**src/rtl/pattern_pkg.sv**
```systemverilog
// Constants shared by the pattern generator and the Moore pattern detector.
package pattern_pkg;

  localparam int PAT_W_MIN = 2;
  localparam int PAT_W_MAX = 16;
  localparam int PAT_W_DEF = 5;

  localparam logic [PAT_W_DEF-1:0] DEF_PAT = 5'b11010;

  localparam int ST_W = 4;
  localparam logic [ST_W-1:0] ST_IDLE = 4'b0001;
  localparam logic [ST_W-1:0] ST_SEND = 4'b0010;
  localparam logic [ST_W-1:0] ST_GAP  = 4'b0100;
  localparam logic [ST_W-1:0] ST_FIN  = 4'b1000;

endpackage

```
**src/rtl/pat_shift_reg.sv**
```systemverilog
// Parallel-load, left-shift register; with neither load nor shift it holds its contents.
module pat_shift_reg
  import pattern_pkg::*;
#(
  parameter int W = PAT_W_DEF
) (
  input  logic         clk,
  input  logic         rst,
  input  logic         load,
  input  logic         shift,
  input  logic [W-1:0] load_val,
  output logic         msb_next
);

  logic [W-1:0] sr_q, sr_d;

  always_comb begin
    sr_d = sr_q;
    if (load) begin
      sr_d = load_val;
    end else if (shift) begin
      sr_d = {sr_q[W-2:0], 1'b0};
    end
  end

  always_ff @(posedge clk or negedge rst) begin
    if (!rst) begin
      sr_q <= '0;
    end else begin
      sr_q <= sr_d;
    end
  end

  // MSB as it will stand after this edge, so the caller can register it with valid.
  assign msb_next = sr_d[W-1];

endmodule

```
**src/rtl/pattern_gen.sv**
```systemverilog
// Serial pattern transmitter: sends a captured pattern MSB-first repeat_n times,
// optionally separated by idle gaps, with a freeze (hold) input.
module pattern_gen
  import pattern_pkg::*;
#(
  parameter int PAT_W = PAT_W_DEF
) (
  input  logic             clk,
  input  logic             rst,
  input  logic             start,
  input  logic [PAT_W-1:0] pattern,
  input  logic [7:0]       repeat_n,
  input  logic [3:0]       gap,
  input  logic             hold,
  output logic             dout,
  output logic             valid,
  output logic             busy,
  output logic             done
);

  localparam int BW = $clog2(PAT_W);
  localparam logic [BW-1:0] LAST_BIT = BW'(PAT_W - 1);

  logic [ST_W-1:0]  state_q, state_d;
  logic [BW-1:0]    bit_cnt_q, bit_cnt_d;
  logic [7:0]       rep_cnt_q, rep_cnt_d, rep_dec;
  logic [3:0]       gap_cnt_q, gap_cnt_d;
  logic [3:0]       gap_rld_q, gap_rld_d;
  logic [PAT_W-1:0] pat_q, pat_d, sr_val;
  logic             active_q, active_d;
  logic             valid_q, valid_d, dout_q, dout_d;
  logic             busy_q, busy_d, done_q, done_d;
  logic             sr_load, sr_shift, sr_msb_next;

  pat_shift_reg #(.W(PAT_W)) u_sr (
    .clk      (clk),
    .rst      (rst),
    .load     (sr_load),
    .shift    (sr_shift),
    .load_val (sr_val),
    .msb_next (sr_msb_next)
  );

  // active_q marks that the current cycle was not a hold cycle, i.e. the bit,
  // gap slot or done pulse on the outputs now really happened and may be retired.
  always_comb begin
    state_d   = state_q;
    bit_cnt_d = bit_cnt_q;
    rep_cnt_d = rep_cnt_q;
    gap_cnt_d = gap_cnt_q;
    gap_rld_d = gap_rld_q;
    pat_d     = pat_q;
    sr_load   = 1'b0;
    sr_shift  = 1'b0;
    sr_val    = pat_q;
    rep_dec   = (rep_cnt_q != 8'd0) ? rep_cnt_q - 8'd1 : 8'd0;
    active_d  = !hold;

    case (state_q)
      ST_IDLE: begin
        if (start && !hold) begin
          if (repeat_n != 8'd0) begin
            sr_load   = 1'b1;
            sr_val    = pattern;
            pat_d     = pattern;
            rep_cnt_d = repeat_n;
            gap_rld_d = gap;
            bit_cnt_d = '0;
            state_d   = ST_SEND;
          end else begin
            state_d = ST_FIN;
          end
        end
      end
      ST_SEND: begin
        if (active_q) begin
          if (bit_cnt_q == LAST_BIT) begin
            bit_cnt_d = '0;
            rep_cnt_d = rep_dec;
            if (rep_dec == 8'd0) begin
              sr_shift = 1'b1;
              state_d  = ST_FIN;
            end else if (gap_rld_q != 4'd0) begin
              sr_shift  = 1'b1;
              gap_cnt_d = gap_rld_q;
              state_d   = ST_GAP;
            end else begin
              sr_load = 1'b1;
            end
          end else begin
            bit_cnt_d = bit_cnt_q + 1'b1;
            sr_shift  = 1'b1;
          end
        end
      end
      ST_GAP: begin
        if (active_q) begin
          if (gap_cnt_q <= 4'd1) begin
            gap_cnt_d = 4'd0;
            sr_load   = 1'b1;
            state_d   = ST_SEND;
          end else begin
            gap_cnt_d = gap_cnt_q - 4'd1;
          end
        end
      end
      ST_FIN: begin
        if (active_q) begin
          state_d = ST_IDLE;
        end
      end
      default: begin
        state_d = ST_IDLE;
      end
    endcase

    valid_d = !hold && (state_d == ST_SEND);
    dout_d  = valid_d && sr_msb_next;
    done_d  = !hold && (state_d == ST_FIN);
    busy_d  = (state_d == ST_SEND) || (state_d == ST_GAP) || ((state_d == ST_FIN) && hold);
  end

  always_ff @(posedge clk or negedge rst) begin
    if (!rst) begin
      state_q   <= ST_IDLE;
      bit_cnt_q <= '0;
      rep_cnt_q <= '0;
      gap_cnt_q <= '0;
      gap_rld_q <= '0;
      pat_q     <= '0;
      active_q  <= 1'b0;
      valid_q   <= 1'b0;
      dout_q    <= 1'b0;
      busy_q    <= 1'b0;
      done_q    <= 1'b0;
    end else begin
      state_q   <= state_d;
      bit_cnt_q <= bit_cnt_d;
      rep_cnt_q <= rep_cnt_d;
      gap_cnt_q <= gap_cnt_d;
      gap_rld_q <= gap_rld_d;
      pat_q     <= pat_d;
      active_q  <= active_d;
      valid_q   <= valid_d;
      dout_q    <= dout_d;
      busy_q    <= busy_d;
      done_q    <= done_d;
    end
  end

  assign dout  = dout_q;
  assign valid = valid_q;
  assign busy  = busy_q;
  assign done  = done_q;

endmodule

```
**config.mk**
```make
export PLATFORM = asap7
export DESIGN_NAME = pattern_gen
export DESIGN_NICKNAME = d
export VERILOG_FILES = /design/src/rtl/pattern_pkg.sv /design/src/rtl/pat_shift_reg.sv /design/src/rtl/pattern_gen.sv
export SDC_FILE = /design/constraint.sdc
export NUM_CORES = 1
export LEC_CHECK = 0
export ABC_AREA = 1
export BUFFER_PORTS_ARGS = -buffer_cell BUFx4_ASAP7_75t_R
export CORE_MARGIN = 0.5
export CORE_UTILIZATION = 48
export CORNER = BC
export CTS_BUF_LIST = BUFx16f_ASAP7_75t_R
export DETAILED_ROUTE_END_ITERATION = 8
export HOLD_SLACK_MARGIN = 10.0
export MAX_ROUTING_LAYER = M5
export PLACE_DENSITY_LB_ADDON = 0.3
export RECOVER_POWER = 100
export SLEW_MARGIN = 10
export SYNTH_ARGS = -nofsm -noshare
export SYNTH_HDL_FRONTEND = slang
export SYNTH_HIERARCHICAL = 1
export SYNTH_MINIMUM_KEEP_SIZE = 0
export SYNTH_SLANG_ARGS = --single-unit
```
**constraint.sdc**
```tcl
# times in ps, capacitances in fF
create_clock -name clk -period 290 [get_ports clk]
set_input_delay 29 -clock clk [delete_from_list [all_inputs] [get_ports clk]]
set_output_delay 29 -clock clk [all_outputs]
set_load 0.5 [all_outputs]
```
Yosys cells after proc, flatten, opt, wreduce, memory -nomap -nowiden
Index checks and enable logic that the tools add are counted.
- div/mod/pow operators: 0
- multipliers: 0
- $lt $le $gt $ge: 1
- equality and inequality tests: 15
- add/sub/neg operators: 3
- mux-type cells: 47
- bitwise gates (word level): 0
- shifts and indexed selects: 0
- reduce and logical (&&, ||, !) cells: 19
- operators by type and width (operator ; number):
    4-bit two-way mux ; 15
    8-bit two-way mux ; 5
    5-bit two-way mux ; 5
    4-bit one-hot mux with 4 select lines ; 1
    8-bit one-hot mux with 2 select lines ; 1
    8-bit nonzero test ; 2
    2-bit inequality test, second input constant ; 7
    1-bit two-way mux ; 13
    3-bit two-way mux ; 4
    4-bit by 2-bit equality test with 1-bit output, second input constant ; 2
    4-bit by 3-bit equality test with 1-bit output, second input constant ; 2
    4-bit equality test, second input constant ; 2
    8-bit logical NOT ; 1
    4-bit one-hot mux with 2 select lines ; 1
    8-bit by 1-bit subtractor with 8-bit output, second input constant ; 1
    3-bit one-hot mux with 2 select lines ; 1
    6-bit AND reduction ; 1
    2-bit nonzero test ; 3
    1-bit logical AND ; 5
    5-bit AND reduction ; 1
    4-bit by 1-bit equality test with 1-bit output, second input constant ; 1
    4-bit by 1-bit <= comparator with 1-bit output, second input constant ; 1
    4-bit AND reduction ; 1
    4-bit nonzero test ; 1
    7 further kinds ; 8
- output and inout bits: 4
- latch bits: 0
- flip-flop bits (word level): 38
- input port bits: 21
- memories: 0
- RAM bits: 0
- ROM bits: 0

Logic depth before layout (Yosys ltp)
Gate-level depths: netlist of run 1.
- depth after elaboration: 10
- mapped depth: 13
- mapped depth without buffers: 13

By module
Netlist of run 1, hierarchy kept.
- modules (own cells, without submodules) (module ; times used ; area each (µm²) ; cells each ; seq. area each (µm²)):
    pattern_gen ; 1 ; 30.356 ; 237 ; 12.510
    pat_shift_reg ; 1 ; 4.724 ; 33 ; 1.895

Worst setup path after synthesis of run 1
No wires, ideal clock.
- path type: register to register
- start: register rep_cnt_q[0]
- end: register dout_q (netlist: dout)
- arrival time: 266.2 ps
- stages on the path, launching flop included: 14
- period minus slack after synthesis: 281.0 ps
- required time: 275.2 ps
- library setup time: 14.8 ps
- path slack: 9.0 ps
- cells stage by stage: DFFASRHQNx1 -> NAND2x2 -> NOR2x2 -> NAND3x2 -> OAI21x1 -> NAND2x2 -> INVx3 -> NAND2x2 -> NAND3x1 -> AND3x1 -> NAND2x1 -> OAI21x1 -> OAI21x1 -> AND3x1
- cells in the longest elaborated chain, start to end: 10
- elaborated cells between the ends (all ways): 21
- ends and longest elaborated chain (item ; line ; source):
    from (decl) ; pattern_gen.sv:26 ; logic [7:0] rep_cnt_q, rep_cnt_d, rep_dec;
    from (signal assigned) ; pattern_gen.sv:139 ; rep_cnt_q <= rep_cnt_d;
    8-bit by 1-bit subtractor with 8-bit output or 8-bit nonzero test (tied branches) ; pattern_gen.sv:56 ; rep_dec = (rep_cnt_q != 8'd0) ? rep_cnt_q - 8'd1 : 8'd0;
    8-bit two-way mux * ; pattern_gen.sv:56 ;
    8-bit logical NOT * ; pattern_gen.sv:80 ; if (rep_dec == 8'd0) begin
    1-bit two-way mux * ; pattern_gen.sv:80 ;
    1-bit two-way mux * ; pattern_gen.sv:77 ; if (bit_cnt_q == LAST_BIT) begin
    1-bit two-way mux * ; pattern_gen.sv:76 ; if (active_q) begin
    1-bit two-way mux * ; pattern_gen.sv:59 ; case (state_q)
    named net sr_shift ; pattern_gen.sv:33 ; logic sr_load, sr_shift, sr_msb_next;
    5-bit two-way mux * ; pat_shift_reg.sv:21 ; end else if (shift) begin
    5-bit two-way mux * ; pat_shift_reg.sv:19 ; if (load) begin
    named net sr_msb_next ; pattern_gen.sv:33 ;
    1-bit logical AND * ; pattern_gen.sv:118 ; dout_d = valid_d && sr_msb_next;
    named net dout_d ; pattern_gen.sv:31 ; logic valid_q, valid_d, dout_q, dout_d;
    to (signal assigned) ; pattern_gen.sv:145 ; dout_q <= dout_d;
    to (decl) ; pattern_gen.sv:31 ;
The timed path passes the listed nets; every way through them passes the cells marked *. The select of a mux whose other input is x is not followed.
A chain may end at the register's enable or synchronous reset.

Worst setup path in the final report of run 1
- start: register rep_cnt_q[1]
- end: register u_sr.sr_q[2]
- cells in the longest elaborated chain, start to end: 8
- elaborated cells between the ends (all ways): 14
- ends and longest elaborated chain (item ; line ; source):
    8-bit by 1-bit subtractor with 8-bit output or 8-bit nonzero test (tied branches) ; pattern_gen.sv:56 ;
    8-bit two-way mux * ; pattern_gen.sv:56 ;
    8-bit logical NOT * ; pattern_gen.sv:80 ;
    1-bit two-way mux * ; pattern_gen.sv:80 ;
    1-bit two-way mux * ; pattern_gen.sv:77 ;
    1-bit two-way mux * ; pattern_gen.sv:76 ;
    1-bit one-hot mux with 3 select lines * ; pattern_gen.sv:59 ;
    named net sr_load ; pattern_gen.sv:33 ;
    5-bit two-way mux or 2-bit nonzero test (tied branches) ; - ;
    to (signal assigned) ; pat_shift_reg.sv:30 ; sr_q <= sr_d;
    to (decl) ; pat_shift_reg.sv:15 ; logic [W-1:0] sr_q, sr_d;
The timed path passes the listed nets; every way through them passes the cells marked *.

==> impl_results.md, run 1 <==
* Ant. Diodes at 0
* LEAKAGE at about 23 nW
* CTS buffer count at 5
* Cell Pwr Density at ~26000 mW/mm^2
* Skew final at approximately 2.8 ps
* 1st-pass router iterations at 2
* Initial Util at about half
* Adder-cell area share of the yosys netlist at 0%
* Fin crit share at between 90% and 100%
* Clock slew at reported path FFs at between 9 and 10 ps
* Yosys Warn Count at 33
* Critical Path Start Type: flip-flop
* M2 wire length at around 220 microns
* Number of global-route vias before repair at 2259
* Area grow syn2layout at 22.32%
* Row count at 31
* FF+latch count, synth at 38
* CTS H-tree lvls at 2
* Setup TNS at 0 ps
* Core Area at 70.96 sq um
* Cells after synthesis at 270
* DRT iter0 DRCs at 29
* Input/output buffers at 24
* Avg Inst Size Synth at 0.1299 sq um
* Req. time, crit path at a little over 300 ps
* Peak supply drop at 6.131 mV
* XOR/XNOR Fraction of Synth Area at around 2.3%
* CTS tree: done
* Via count at 2381
* Worst slew pin tran at ~130 ps
* Simple-gate portion of the synthesized area at 29.84%
* Main combinational cell family by area after synthesis: simple AND/OR/NAND/NOR gates
* Chip Width at roughly 9.5 microns
* CTS Sinks at 38
* Post-synth top area cell: DFFASRHQNx1
* Hpwl dp at around 430 microns
* Congestion Overflow GR at 0
* Register area share after synthesis at about two fifths
* Endpoints failing setup at 0
* Fraction of layout cells with a size suffix above 1 at 24.27%
* Achievable clock frequency at 3570 MHz
* Max Slew Vio Count at 0
* Synth area leaders: DFFASRHQNx1 41%, AO21x1 8.0%, NAND2x1 7.0%, NOR2x1 7.0%, INVx1 5.7%
* Worst-skew pair later-pin latency at around 32 ps
* Clock Root Buffer: BUFx16f
* Kind of critical path: reg -> reg
* Via density per instance at 5.894
* GPL Wtd Cong at about 0.61
* Netlist area before placement at approximately 35 sq um
* Die area at slightly above 90 sq um
* Final core occ at 60.47%
* IO Pins at 25
* Post-synth top area share at roughly two fifths
* Max clock buf depth at 2
* Post-synthesis cell type count at 31
* Global-route wire length before repair at ~960 microns
* Final Hold Vio Count at 0
* Compound-Gate Fraction of Synth Area at roughly a fifth
* Status: completed
* RSZ-0062 raised after global routing: no
* Number of remaining DRC errors at 0
* Final min period at 280.2 ps
* Worst Path Max Fanout at 8
* Largest net degree at the start of global routing at 39
* Crit. End Element: flip-flop
* Final nets at about 360
* Critical Path AT at 297 ps
* Maxcap violations at 0
* Slew HR at 60.87%
* GR Util All Layers at 10.84%
* DR WL M3 at between 200 and 300 microns
* Worst hold-check path type: in -> reg
* DIE HEIGHT at around 9.5 microns
* Routed wl M4 at ~40 microns
* Routed Antenna Nets at 0
* Final wirelength at approximately 570 microns
* Drt wl/cell at roughly 1.4 microns
[worst paths after layout]
kind / from / endpoint / slack [ps] / cells after the start
worst max-delay path: rep_cnt_q[1] / u_sr/sr_q[2] / 10 / 12
worst min-delay path: gap[3] / gap_rld_q[3] / 16 / 2
worst max register to register: rep_cnt_q[1] / u_sr/sr_q[2] / 10 / 12
worst min register to register: u_sr/sr_q[0] / u_sr/sr_q[1] / 49 / 3
max in group asynchronous: rst / state_q[0] / 214 / 1
min in group asynchronous: rst / pat_q[1] / 19 / 1
[synth_stat cells]
cell	instances
AO22x1	3
AND2x2	16
NAND3x2	1
NAND2x2	7
AND2x4	3
AO21x2	2
NOR2x2	3
BUFx6f	1
OA21x2	3
OAI21x1	13
AOI21x1	9
DFFASRHQNx1	38
OR4x1	2
XNOR2x2	1
AND4x1	2
INVx1	46
TIEHIx1	2
AO21x1	32
BUFx3	1
AND3x1	13
OA211x2	1
NAND2x1	28
XOR2x2	4
OR5x1	1
INVx2	1
INVx3	1
BUFx2	4
AO32x1	1
AOI22x1	1
NAND3x1	2
NOR2x1	28
[state kept, by name, indices dropped and copies added, names as in the netlist, 3 cells and up]
signal / flops
rep_cnt_q: 8
pat_q: 5
u_sr/sr_q: 5
gap_cnt_q: 4
gap_rld_q: 4
state_q: 4
bit_cnt_q: 3
[layer usage]
layer	GRT usage [%]	share of wire, %
M7	-	0
M6	-	0
M5	2.299	2.5
M4	2.024	7.0
M3	17.16	51
M2	19.16	39
[cell families (layout without fill, tap and decap cells)]
family / Yosys count / count (layout)
other: 2 / 38
buffers and inverters: 54 / 90
flip-flops: 38 / 38
AND/OR/NAND/NOR: 106 / 106
AO/OA/AOI/OAI: 65 / 65
XOR/XNOR: 5 / 5
[through the flow]
stage / total power [mW] / setup slack, ps / cells / instance area [sq um] / hold WS, ps
detailed placement: 0.8729 / 8.146 / 392 / 40.91 / 43.03
floorplan: 0.8032 / 8.952 / 306 / 36.65 / 3.208
finish: 1.126 / 9.849 / 404 / 42.91 / 15.72
global route: 1.164 / 1.509 / 404 / 42.91 / 15.97
global placement: 0.8669 / 11.62 / 392 / 40.91 / 43.31
CTS: 1.124 / 5.257 / 401 / 42.79 / 10.58
[cell usage in the layout (no fill, tap or decap), types with 2 or more instances in the layout]
master	instances
AO21x1	33
AND3x1	12
NAND2x2	6
AND4x1	2
NOR2x1	28
OAI21x1	13
BUFx3	6
AND2x2	16
NOR2x2	3
TIEHIx1	38
INVx1	47
AO22x1	3
INVx3	3
BUFx16f	5
DFFASRHQNx1	38
NAND2x1	29
NAND3x1	2
OA21x2	3
BUFx4	23
AND2x4	3
AOI21x1	9
BUFx2	5
OR4x1	2
XOR2x2	4
[repair_timing]
item	in CTS	in global routing
gates resized for setup	0	1
endpoints found under the setup margin	0	4
hold buffers	1	0
endpoints found under the hold margin	1	0
setup buffers	0	3
[final cells by class]
class,instances,area (sq um)
clock buffer,5,1.604
clock inverter,3,0.2041
fill,405,28.05
inverter,48,2.129
multi-input combinational,176,17.86
sequential,38,14.41
tap,62,1.808
tie,38,1.662
timing repair buffer,34,3.237
[critical path, cell delays in order (launching register included)]
cell and delay (ps):
DFFASRHQNx1 50, NAND2x2 22, NOR2x2 22, NAND3x2 25, OAI21x1 15, NAND2x2 17
INVx3 9, NAND2x2 12, NAND3x1 11, AOI22x1 39, AND2x4 24, AOI21x1 9
NAND2x2 8
[report_power, final]
part           total (mW)  internal, mW  switching (mW)
sequential          0.336         0.278          0.0578
combinational       0.542         0.239           0.303
clock               0.248         0.161          0.0863
total                1.13         0.679           0.447
No activity file was read; power rests on OpenSTA's default activity.
==> inputs of run 2 (changes only) <==
- CORE_UTILIZATION: 48 -> 35
==> impl_results.md, run 2 (synthesis gave the netlist of run 1 again) <==
* Status: completed (unchanged)
* Clock Root Buffer: BUFx16f (unchanged)
* Worst hold-check path type: in -> reg (unchanged)
* Final nets at 363 (was 362)
* Sequential fraction of design power at 29.9% (about the same)
* Critical Path AT at 292 ps (was 297 ps)
* Logic pwr share at 47.5% (was 48.2%)
* Switching Share at 39.65% (was 39.72%)
* Number of remaining DRC errors at 0 (unchanged)
* Final Instance Area at 43.38 sq um (was 42.91 sq um)
* Hpwl dp at 446.1 microns (was 433.5 microns)
* Largest net degree at the start of global routing at 39 (unchanged)
* Slowest stage delay, CP at 48 ps (was 50 ps)
* Worst-path cell chain: NAND2x1 -> NOR2x2 -> XOR2x2 -> INVx1 -> AOI21x1 -> NOR2x1 -> NAND2x2 -> NAND3x1 -> AND3x1 -> BUFx3 -> OAI21x1 -> OAI21x1 -> AND3x1 (was NAND2x2 -> NOR2x2 -> NAND3x2 -> OAI21x1 -> NAND2x2 -> INVx3 -> NAND2x2 -> NAND3x1 -> AOI22x1 -> AND2x4 -> AOI21x1 -> NAND2x2)
* GPL Wtd Cong at 0.5937 (was 0.6082)
* Fin crit share at 94.31% (was 96.60%)
* Commonest non-fill, non-tap cell in the layout: INVx1 (unchanged)
* CP max-delay cell: DFFASRHQNx1 (unchanged)
* Most frequent cells in the layout: 47 x INVx1, 38 x DFFASRHQNx1, 38 x TIEHIx1 (unchanged)
* Final min period at 273.5 ps (was 280.2 ps)
* Kind of critical path: reg -> reg (unchanged)
* CTS Sinks at 38 (unchanged)
* Max Slew Vio Count at 0 (unchanged)
* Global-route wire length before repair at 991 microns (was 962 microns)
* CP bufs+invs at 2 (was 1)
* HP Start: gap[2] (was gap[3])
* Initial Util at 36.32% (was 49.43%)
* Slew HR at 62.14% (was 60.87%)
* Congestion Overflow GR at 0 (unchanged)
* Largest regs: rep_cnt_q: 8 flops, pat_q: 5 flops, u_sr/sr_q: 5 flops (unchanged)
* Area grow syn2layout at 23.65% (was 22.32%)
* Crit path launch: rep_cnt_q[2] (was rep_cnt_q[1])
* DIE HEIGHT at 11.01 microns (was 9.548 microns)
* GR Util All Layers at 8.109% (was 10.84%)
* Input/output buffers at 24 (unchanged)
* Clock share of power at 22.5% (was 22.0%)
* Int Pwr at 0.6774 mW (was 0.6787 mW)
* Largest Register: rep_cnt_q (unchanged)
* Ant. Diodes at 0 (unchanged)
* Crit. End Element: flip-flop (unchanged)
* Via density per instance at 5.682 (was 5.894)
* Row count at 36 (was 31)
* LEAKAGE at 22.77 nW (was 22.58 nW)
* CTS buffer count at 5 (unchanged)
* Clock slew at reported path FFs at 10 ps (about the same)
* RSZ-0062 raised after global routing: no (unchanged)
* Fraction of layout cells with a size suffix above 1 at 24.20% (was 24.27%)
* Number of flip-flops in the largest register at 8 (unchanged)
* Worst slew pin tran at 121.1 ps (was 125.2 ps)
* RR Startpoint: rep_cnt_q[2] (was rep_cnt_q[1])
* Achievable clock frequency at 3656 MHz (was 3570 MHz)
* Routed Antenna Nets at 0 (unchanged)
* Via count at 2358 (was 2381)
* DRT iter0 DRCs at 22 (was 29)
* Req. time, crit path at 309 ps (was 306 ps)
* Core Area at 96.58 sq um (was 70.96 sq um)
* CTS H-tree lvls at 2 (unchanged)
* Skew final at 3.082 ps (was 2.834 ps)
* Area after DPL at 41.29 sq um (was 40.91 sq um)
* 1st-pass router iterations at 2 (unchanged)
* Peak supply drop at 4.986 mV (was 6.131 mV)
* Final Hold Vio Count at 0 (unchanged)
* Cell Pwr Density at 25880 mW/mm^2 (was 26240 mW/mm^2)
* IO Pins at 25 (unchanged)
* Worst Path Max Fanout at 7 (was 8)
* Endpoints failing setup at 0 (unchanged)
* Final wirelength at 579 microns (was 568 microns)
* Drt wl/cell at 1.395 microns (was 1.406 microns)
* Critical Path Start Type: flip-flop (unchanged)
* Maxcap violations at 0 (unchanged)
* Chip Width at 11.01 microns (was 9.548 microns)
* Worst-skew pair later-pin latency at 33 ps (was 32 ps)
* CTS tree: done (unchanged)
* Number of global-route vias before repair at 2229 (was 2259)
* Setup TNS at 0 ps (unchanged)
* Max clock buf depth at 2 (unchanged)
* Die area at 121.2 sq um (was 91.16 sq um)
* CP delay by family, top: simple AND/OR/NAND/NOR gates (unchanged)
* Switch Pwr at 0.4450 mW (was 0.4473 mW)
[run 2: cell count changes in the layout (fill, tap and decap cells not counted)]
cell,delta
AND3x1,+1
AND3x2,-1
BUFx6f,+1
INVx2,-1
INVx5,+1
[run 2: power groups by stage]
stage	logic, mW	clock network, mW	registers (mW)
final	0.534	0.253	0.336
after global routing	0.562	0.262	0.341
after CTS	0.536	0.257	0.338
after detailed placement	0.533	0	0.341
after global placement	0.532	0	0.340
after floorplan	0.466	0	0.338
[run 2: metal layers]
metal	track usage, %	routed length (microns)	vias to the layer above
M3	12.02	283	64
M5	2.124	20	0
M1	-	-	957
M4	1.457	21	24
M2	15.00	253	1313
M7	-	0	-
M6	-	0	0
[run 2: metrics by stage]
step / std cells / worst slack (ps) / util [%] / hold WS, ps / total power [mW]
6_report: 415 / 16.51 / 44.91 / 16.62 / 1.122
5_1_grt: 415 / 3.991 / 44.91 / 15.33 / 1.165
4_1_cts: 413 / 5.346 / 44.82 / 15.53 / 1.130
3_5_place_dp: 403 / 6.564 / 42.75 / 42.43 / 0.8742
3_3_place_gp: 403 / 9.575 / 42.75 / 43.06 / 0.8726
2_1_floorplan: 306 / 8.952 / - / 3.208 / 0.8032
[run 2: worst paths after layout]
| path | endpoint | slack (ps) | cells past startpoint |
|---|---|---|---|
| setup / recovery | dout | 17 | 13 |
| hold / removal | gap_rld_q[2] | 17 | 2 |
| setup reg to reg | dout | 17 | 13 |
| hold reg to reg | u_sr/sr_q[1] | 48 | 3 |
| max in group asynchronous | state_q[0] | 209 | 2 |
| min in group asynchronous | pat_q[3] | 29 | 2 |
[run 2: timing repair]
item                                    in CTS  in global routing
endpoints found under the hold margin        6                  0
gates resized for setup                      0                  0
setup buffers                                0                  2
hold buffers                                 2                  0
endpoints found under the setup margin       0                  5
[run 2: cell type report]
class | instances | area [sq um]
clock buffers | 5 | 1.604
clock inverters | 3 | 0.2479
fillers | 531 | 53.20
inverters | 48 | 2.129
multi-input cells | 176 | 17.85
flip-flops and latches | 38 | 14.41
well taps | 72 | 2.100
tie cells | 38 | 1.662
repair buffers | 35 | 3.383
==> inputs of run 3 (changes only) <==
- PLACE_DENSITY: default -> 0.53
- PLACE_DENSITY_LB_ADDON: 0.3 -> default
==> impl_results.md, run 3 (synthesis gave the netlist of run 1 again) <==
* Worst slew pin tran at 127.8 ps (was 121.1 ps)
* CTS H-tree lvls at 2 (unchanged)
* Row count at 36 (unchanged)
* Hpwl dp at 457.6 microns (was 446.1 microns)
* CP delay by family, top: simple AND/OR/NAND/NOR gates (unchanged)
* Multi-input gate area in the final layout at 18.08 sq um (was 17.85 sq um)
* Final wirelength at 616 microns (was 579 microns)
* Area after DPL at 41.20 sq um (was 41.29 sq um)
* Final Instance Area at 43.67 sq um (was 43.38 sq um)
* Critical Path Start Type: flip-flop (unchanged)
* Most frequent cells in the layout: 48 x INVx1, 38 x DFFASRHQNx1, 38 x TIEHIx1 (was 47 x INVx1, 38 x DFFASRHQNx1, 38 x TIEHIx1)
* Worst R2R Setup Slack at 16 ps (was 17 ps)
* Global-route wire length before repair at 1.040 mm (was 991 microns)
* GR Util All Layers at 8.611% (was 8.109%)
* Final min period at 274.4 ps (was 273.5 ps)
* Worst hold-check path type: in -> reg (unchanged)
* 1st-pass router iterations at 4 (was 2)
* FILL cells at 523 (was 531)
* Chip Width at 11.01 microns (unchanged)
* Req. time, crit path at 307 ps (was 309 ps)
* Largest regs: rep_cnt_q: 8 flops, pat_q: 5 flops, u_sr/sr_q: 5 flops (unchanged)
* Total Power at 1.133 mW (was 1.122 mW)
* Die area at 121.2 sq um (unchanged)
* Achievable clock frequency at 3644 MHz (was 3656 MHz)
* GPL Wtd Cong at 0.5468 (was 0.5937)
* Worst-path cell chain: NAND2x1 -> NOR2x2 -> NAND3x2 -> OAI21x1 -> NAND2x2 -> INVx3 -> NAND2x2 -> NAND3x1 -> AND3x2 -> NAND2x1 -> OAI21x1 -> OAI21x1 -> AND3x1 (was NAND2x1 -> NOR2x2 -> XOR2x2 -> INVx1 -> AOI21x1 -> NOR2x1 -> NAND2x2 -> NAND3x1 -> AND3x1 -> BUFx3 -> OAI21x1 -> OAI21x1 -> AND3x1)
* Slowest stage delay, CP at 48 ps (about the same)
* Final Hold Vio Count at 0 (unchanged)
* CTS tree: done (unchanged)
* Worst Path Max Fanout at 8 (was 7)
* Critical Path AT at 291 ps (was 292 ps)
* Worst-skew pair later-pin latency at 31 ps (was 33 ps)
* Worst setup margin at 15.60 ps (was 16.51 ps)
* Status: completed (unchanged)
* Setup TNS at 0 ps (unchanged)
* DIE HEIGHT at 11.01 microns (unchanged)
* Largest net degree at the start of global routing at 39 (unchanged)
* HP Start: gap[1] (was gap[2])
* Via count at 2407 (was 2358)
* Number of global-route vias before repair at 2305 (was 2229)
* Core Area at 96.58 sq um (unchanged)
* Place WS at 4.432 ps (was 6.564 ps)
* Peak supply drop at 6.544 mV (was 4.986 mV)
* IO Pins at 25 (unchanged)
* Crit path depth at 13 (unchanged)
* Fin crit share at 94.62% (was 94.31%)
* Fraction of layout cells with a size suffix above 1 at 24.86% (was 24.20%)
* Initial Util at 36.32% (unchanged)
* Area grow syn2layout at 24.48% (was 23.65%)
* Clock slew at reported path FFs at 8 ps (was 10 ps)
* Routed Antenna Nets at 0 (unchanged)
* Clock Root Buffer: BUFx16f (unchanged)
* Skew final at 1.609 ps (was 3.082 ps)
* CTS Sinks at 38 (unchanged)
* Max clock buf depth at 2 (unchanged)
* CTS buffer count at 5 (unchanged)
* Input/output buffers at 24 (unchanged)
* Maxcap violations at 0 (unchanged)
* Drt wl/cell at 1.474 microns (was 1.395 microns)
* LEAKAGE at 23.00 nW (was 22.77 nW)
* Cell Pwr Density at 25940 mW/mm^2 (was 25880 mW/mm^2)
* CP max-delay cell: DFFASRHQNx1 (unchanged)
* Most Frequent Cell on Critical Path: OAI21x1
* Commonest non-fill, non-tap cell in the layout: INVx1 (unchanged)
* Kind of critical path: reg -> reg (unchanged)
* Crit path launch: rep_cnt_q[2] (unchanged)
* RR Startpoint: rep_cnt_q[2] (unchanged)
* Ant. Diodes at 0 (unchanged)
* RSZ-0062 raised after global routing: no (unchanged)
* Max Slew Vio Count at 0 (unchanged)
* Largest Register: rep_cnt_q (unchanged)
* Crit. End Element: flip-flop (unchanged)
* Number of flip-flops in the largest register at 8 (unchanged)
* Congestion Overflow GR at 0 (unchanged)
* Worst R2R End: dout (unchanged)
* Slew HR at 60.07% (was 62.14%)
* R2r worst-path depth at 13 (unchanged)
* CP bufs+invs at 1 (was 2)
* Number of remaining DRC errors at 0 (unchanged)
* Via density per instance at 5.758 (was 5.682)
* Crit path to: dout (unchanged)
* Endpoints failing setup at 0 (unchanged)
* Final nets at 366 (was 363)
* Sequential cell area at 14.41 sq um (unchanged)
* DRT iter0 DRCs at 37 (was 22)
run 3: through the flow:
step / hold slack (ps) / instances / utilization, %
after floorplan: 3.208 / 306 / -
after global placement: 43.45 / 402 / 42.66
after detailed placement: 43.30 / 402 / 42.66
after CTS: 15.38 / 412 / 44.64
after global routing: 15.76 / 418 / 45.21
final: 16.63 / 418 / 45.21
run 3: worst min-delay path by stage:
stage	cells past startpoint	slack [ps]	to
after floorplan	0	3	state_q[0]
after global placement	2	43	active_q
after detailed placement	2	43	active_q
after CTS	2	15	gap_rld_q[0]
after global routing	2	16	gap_rld_q[1]
final	2	17	gap_rld_q[1]
run 3: metal layers:
layer / GRT usage [%] / wire (microns) / vias up / part of all wire (%)
M7: - / 0 / - / 0
M6: - / 0 / 0 / 0
M5: 1.850 / 17 / 0 / 2.8
M4: 1.656 / 25 / 23 / 4.1
M3: 12.75 / 297 / 76 / 48
M2: 16.20 / 276 / 1343 / 45
M1: - / - / 965 / -
run 3: cell type report:
| type | instances | area share [%] |
|---|---|---|
| Sequential cell | 38 | 32.99 |
| Timing Repair Buffer | 37 | 8.080 |
| Inverter | 48 | 4.875 |
| Clock buffer | 5 | 3.673 |
| Tie cell | 38 | 3.806 |
| Multi-Input combinational cell | 177 | 41.40 |
| Tap cell | 72 | 4.808 |
| Clock inverter | 3 | 0.3673 |
run 3: repair_timing:
item	CTS	global route
hold endpoints to repair	2	0
gates resized for setup	0	1
setup endpoints to repair	0	5
setup buffers	0	5
hold buffers	2	0
run 3: power by group:
group / total (mW) / leakage [nW] / internal, mW / switching (mW)
Clock: 0.244 / 1.71 / 0.160 / 0.0841
Combinational: 0.551 / 17.1 / 0.244 / 0.306
Sequential: 0.338 / 4.18 / 0.279 / 0.0596
Total: 1.13 / 23.0 / 0.683 / 0.450
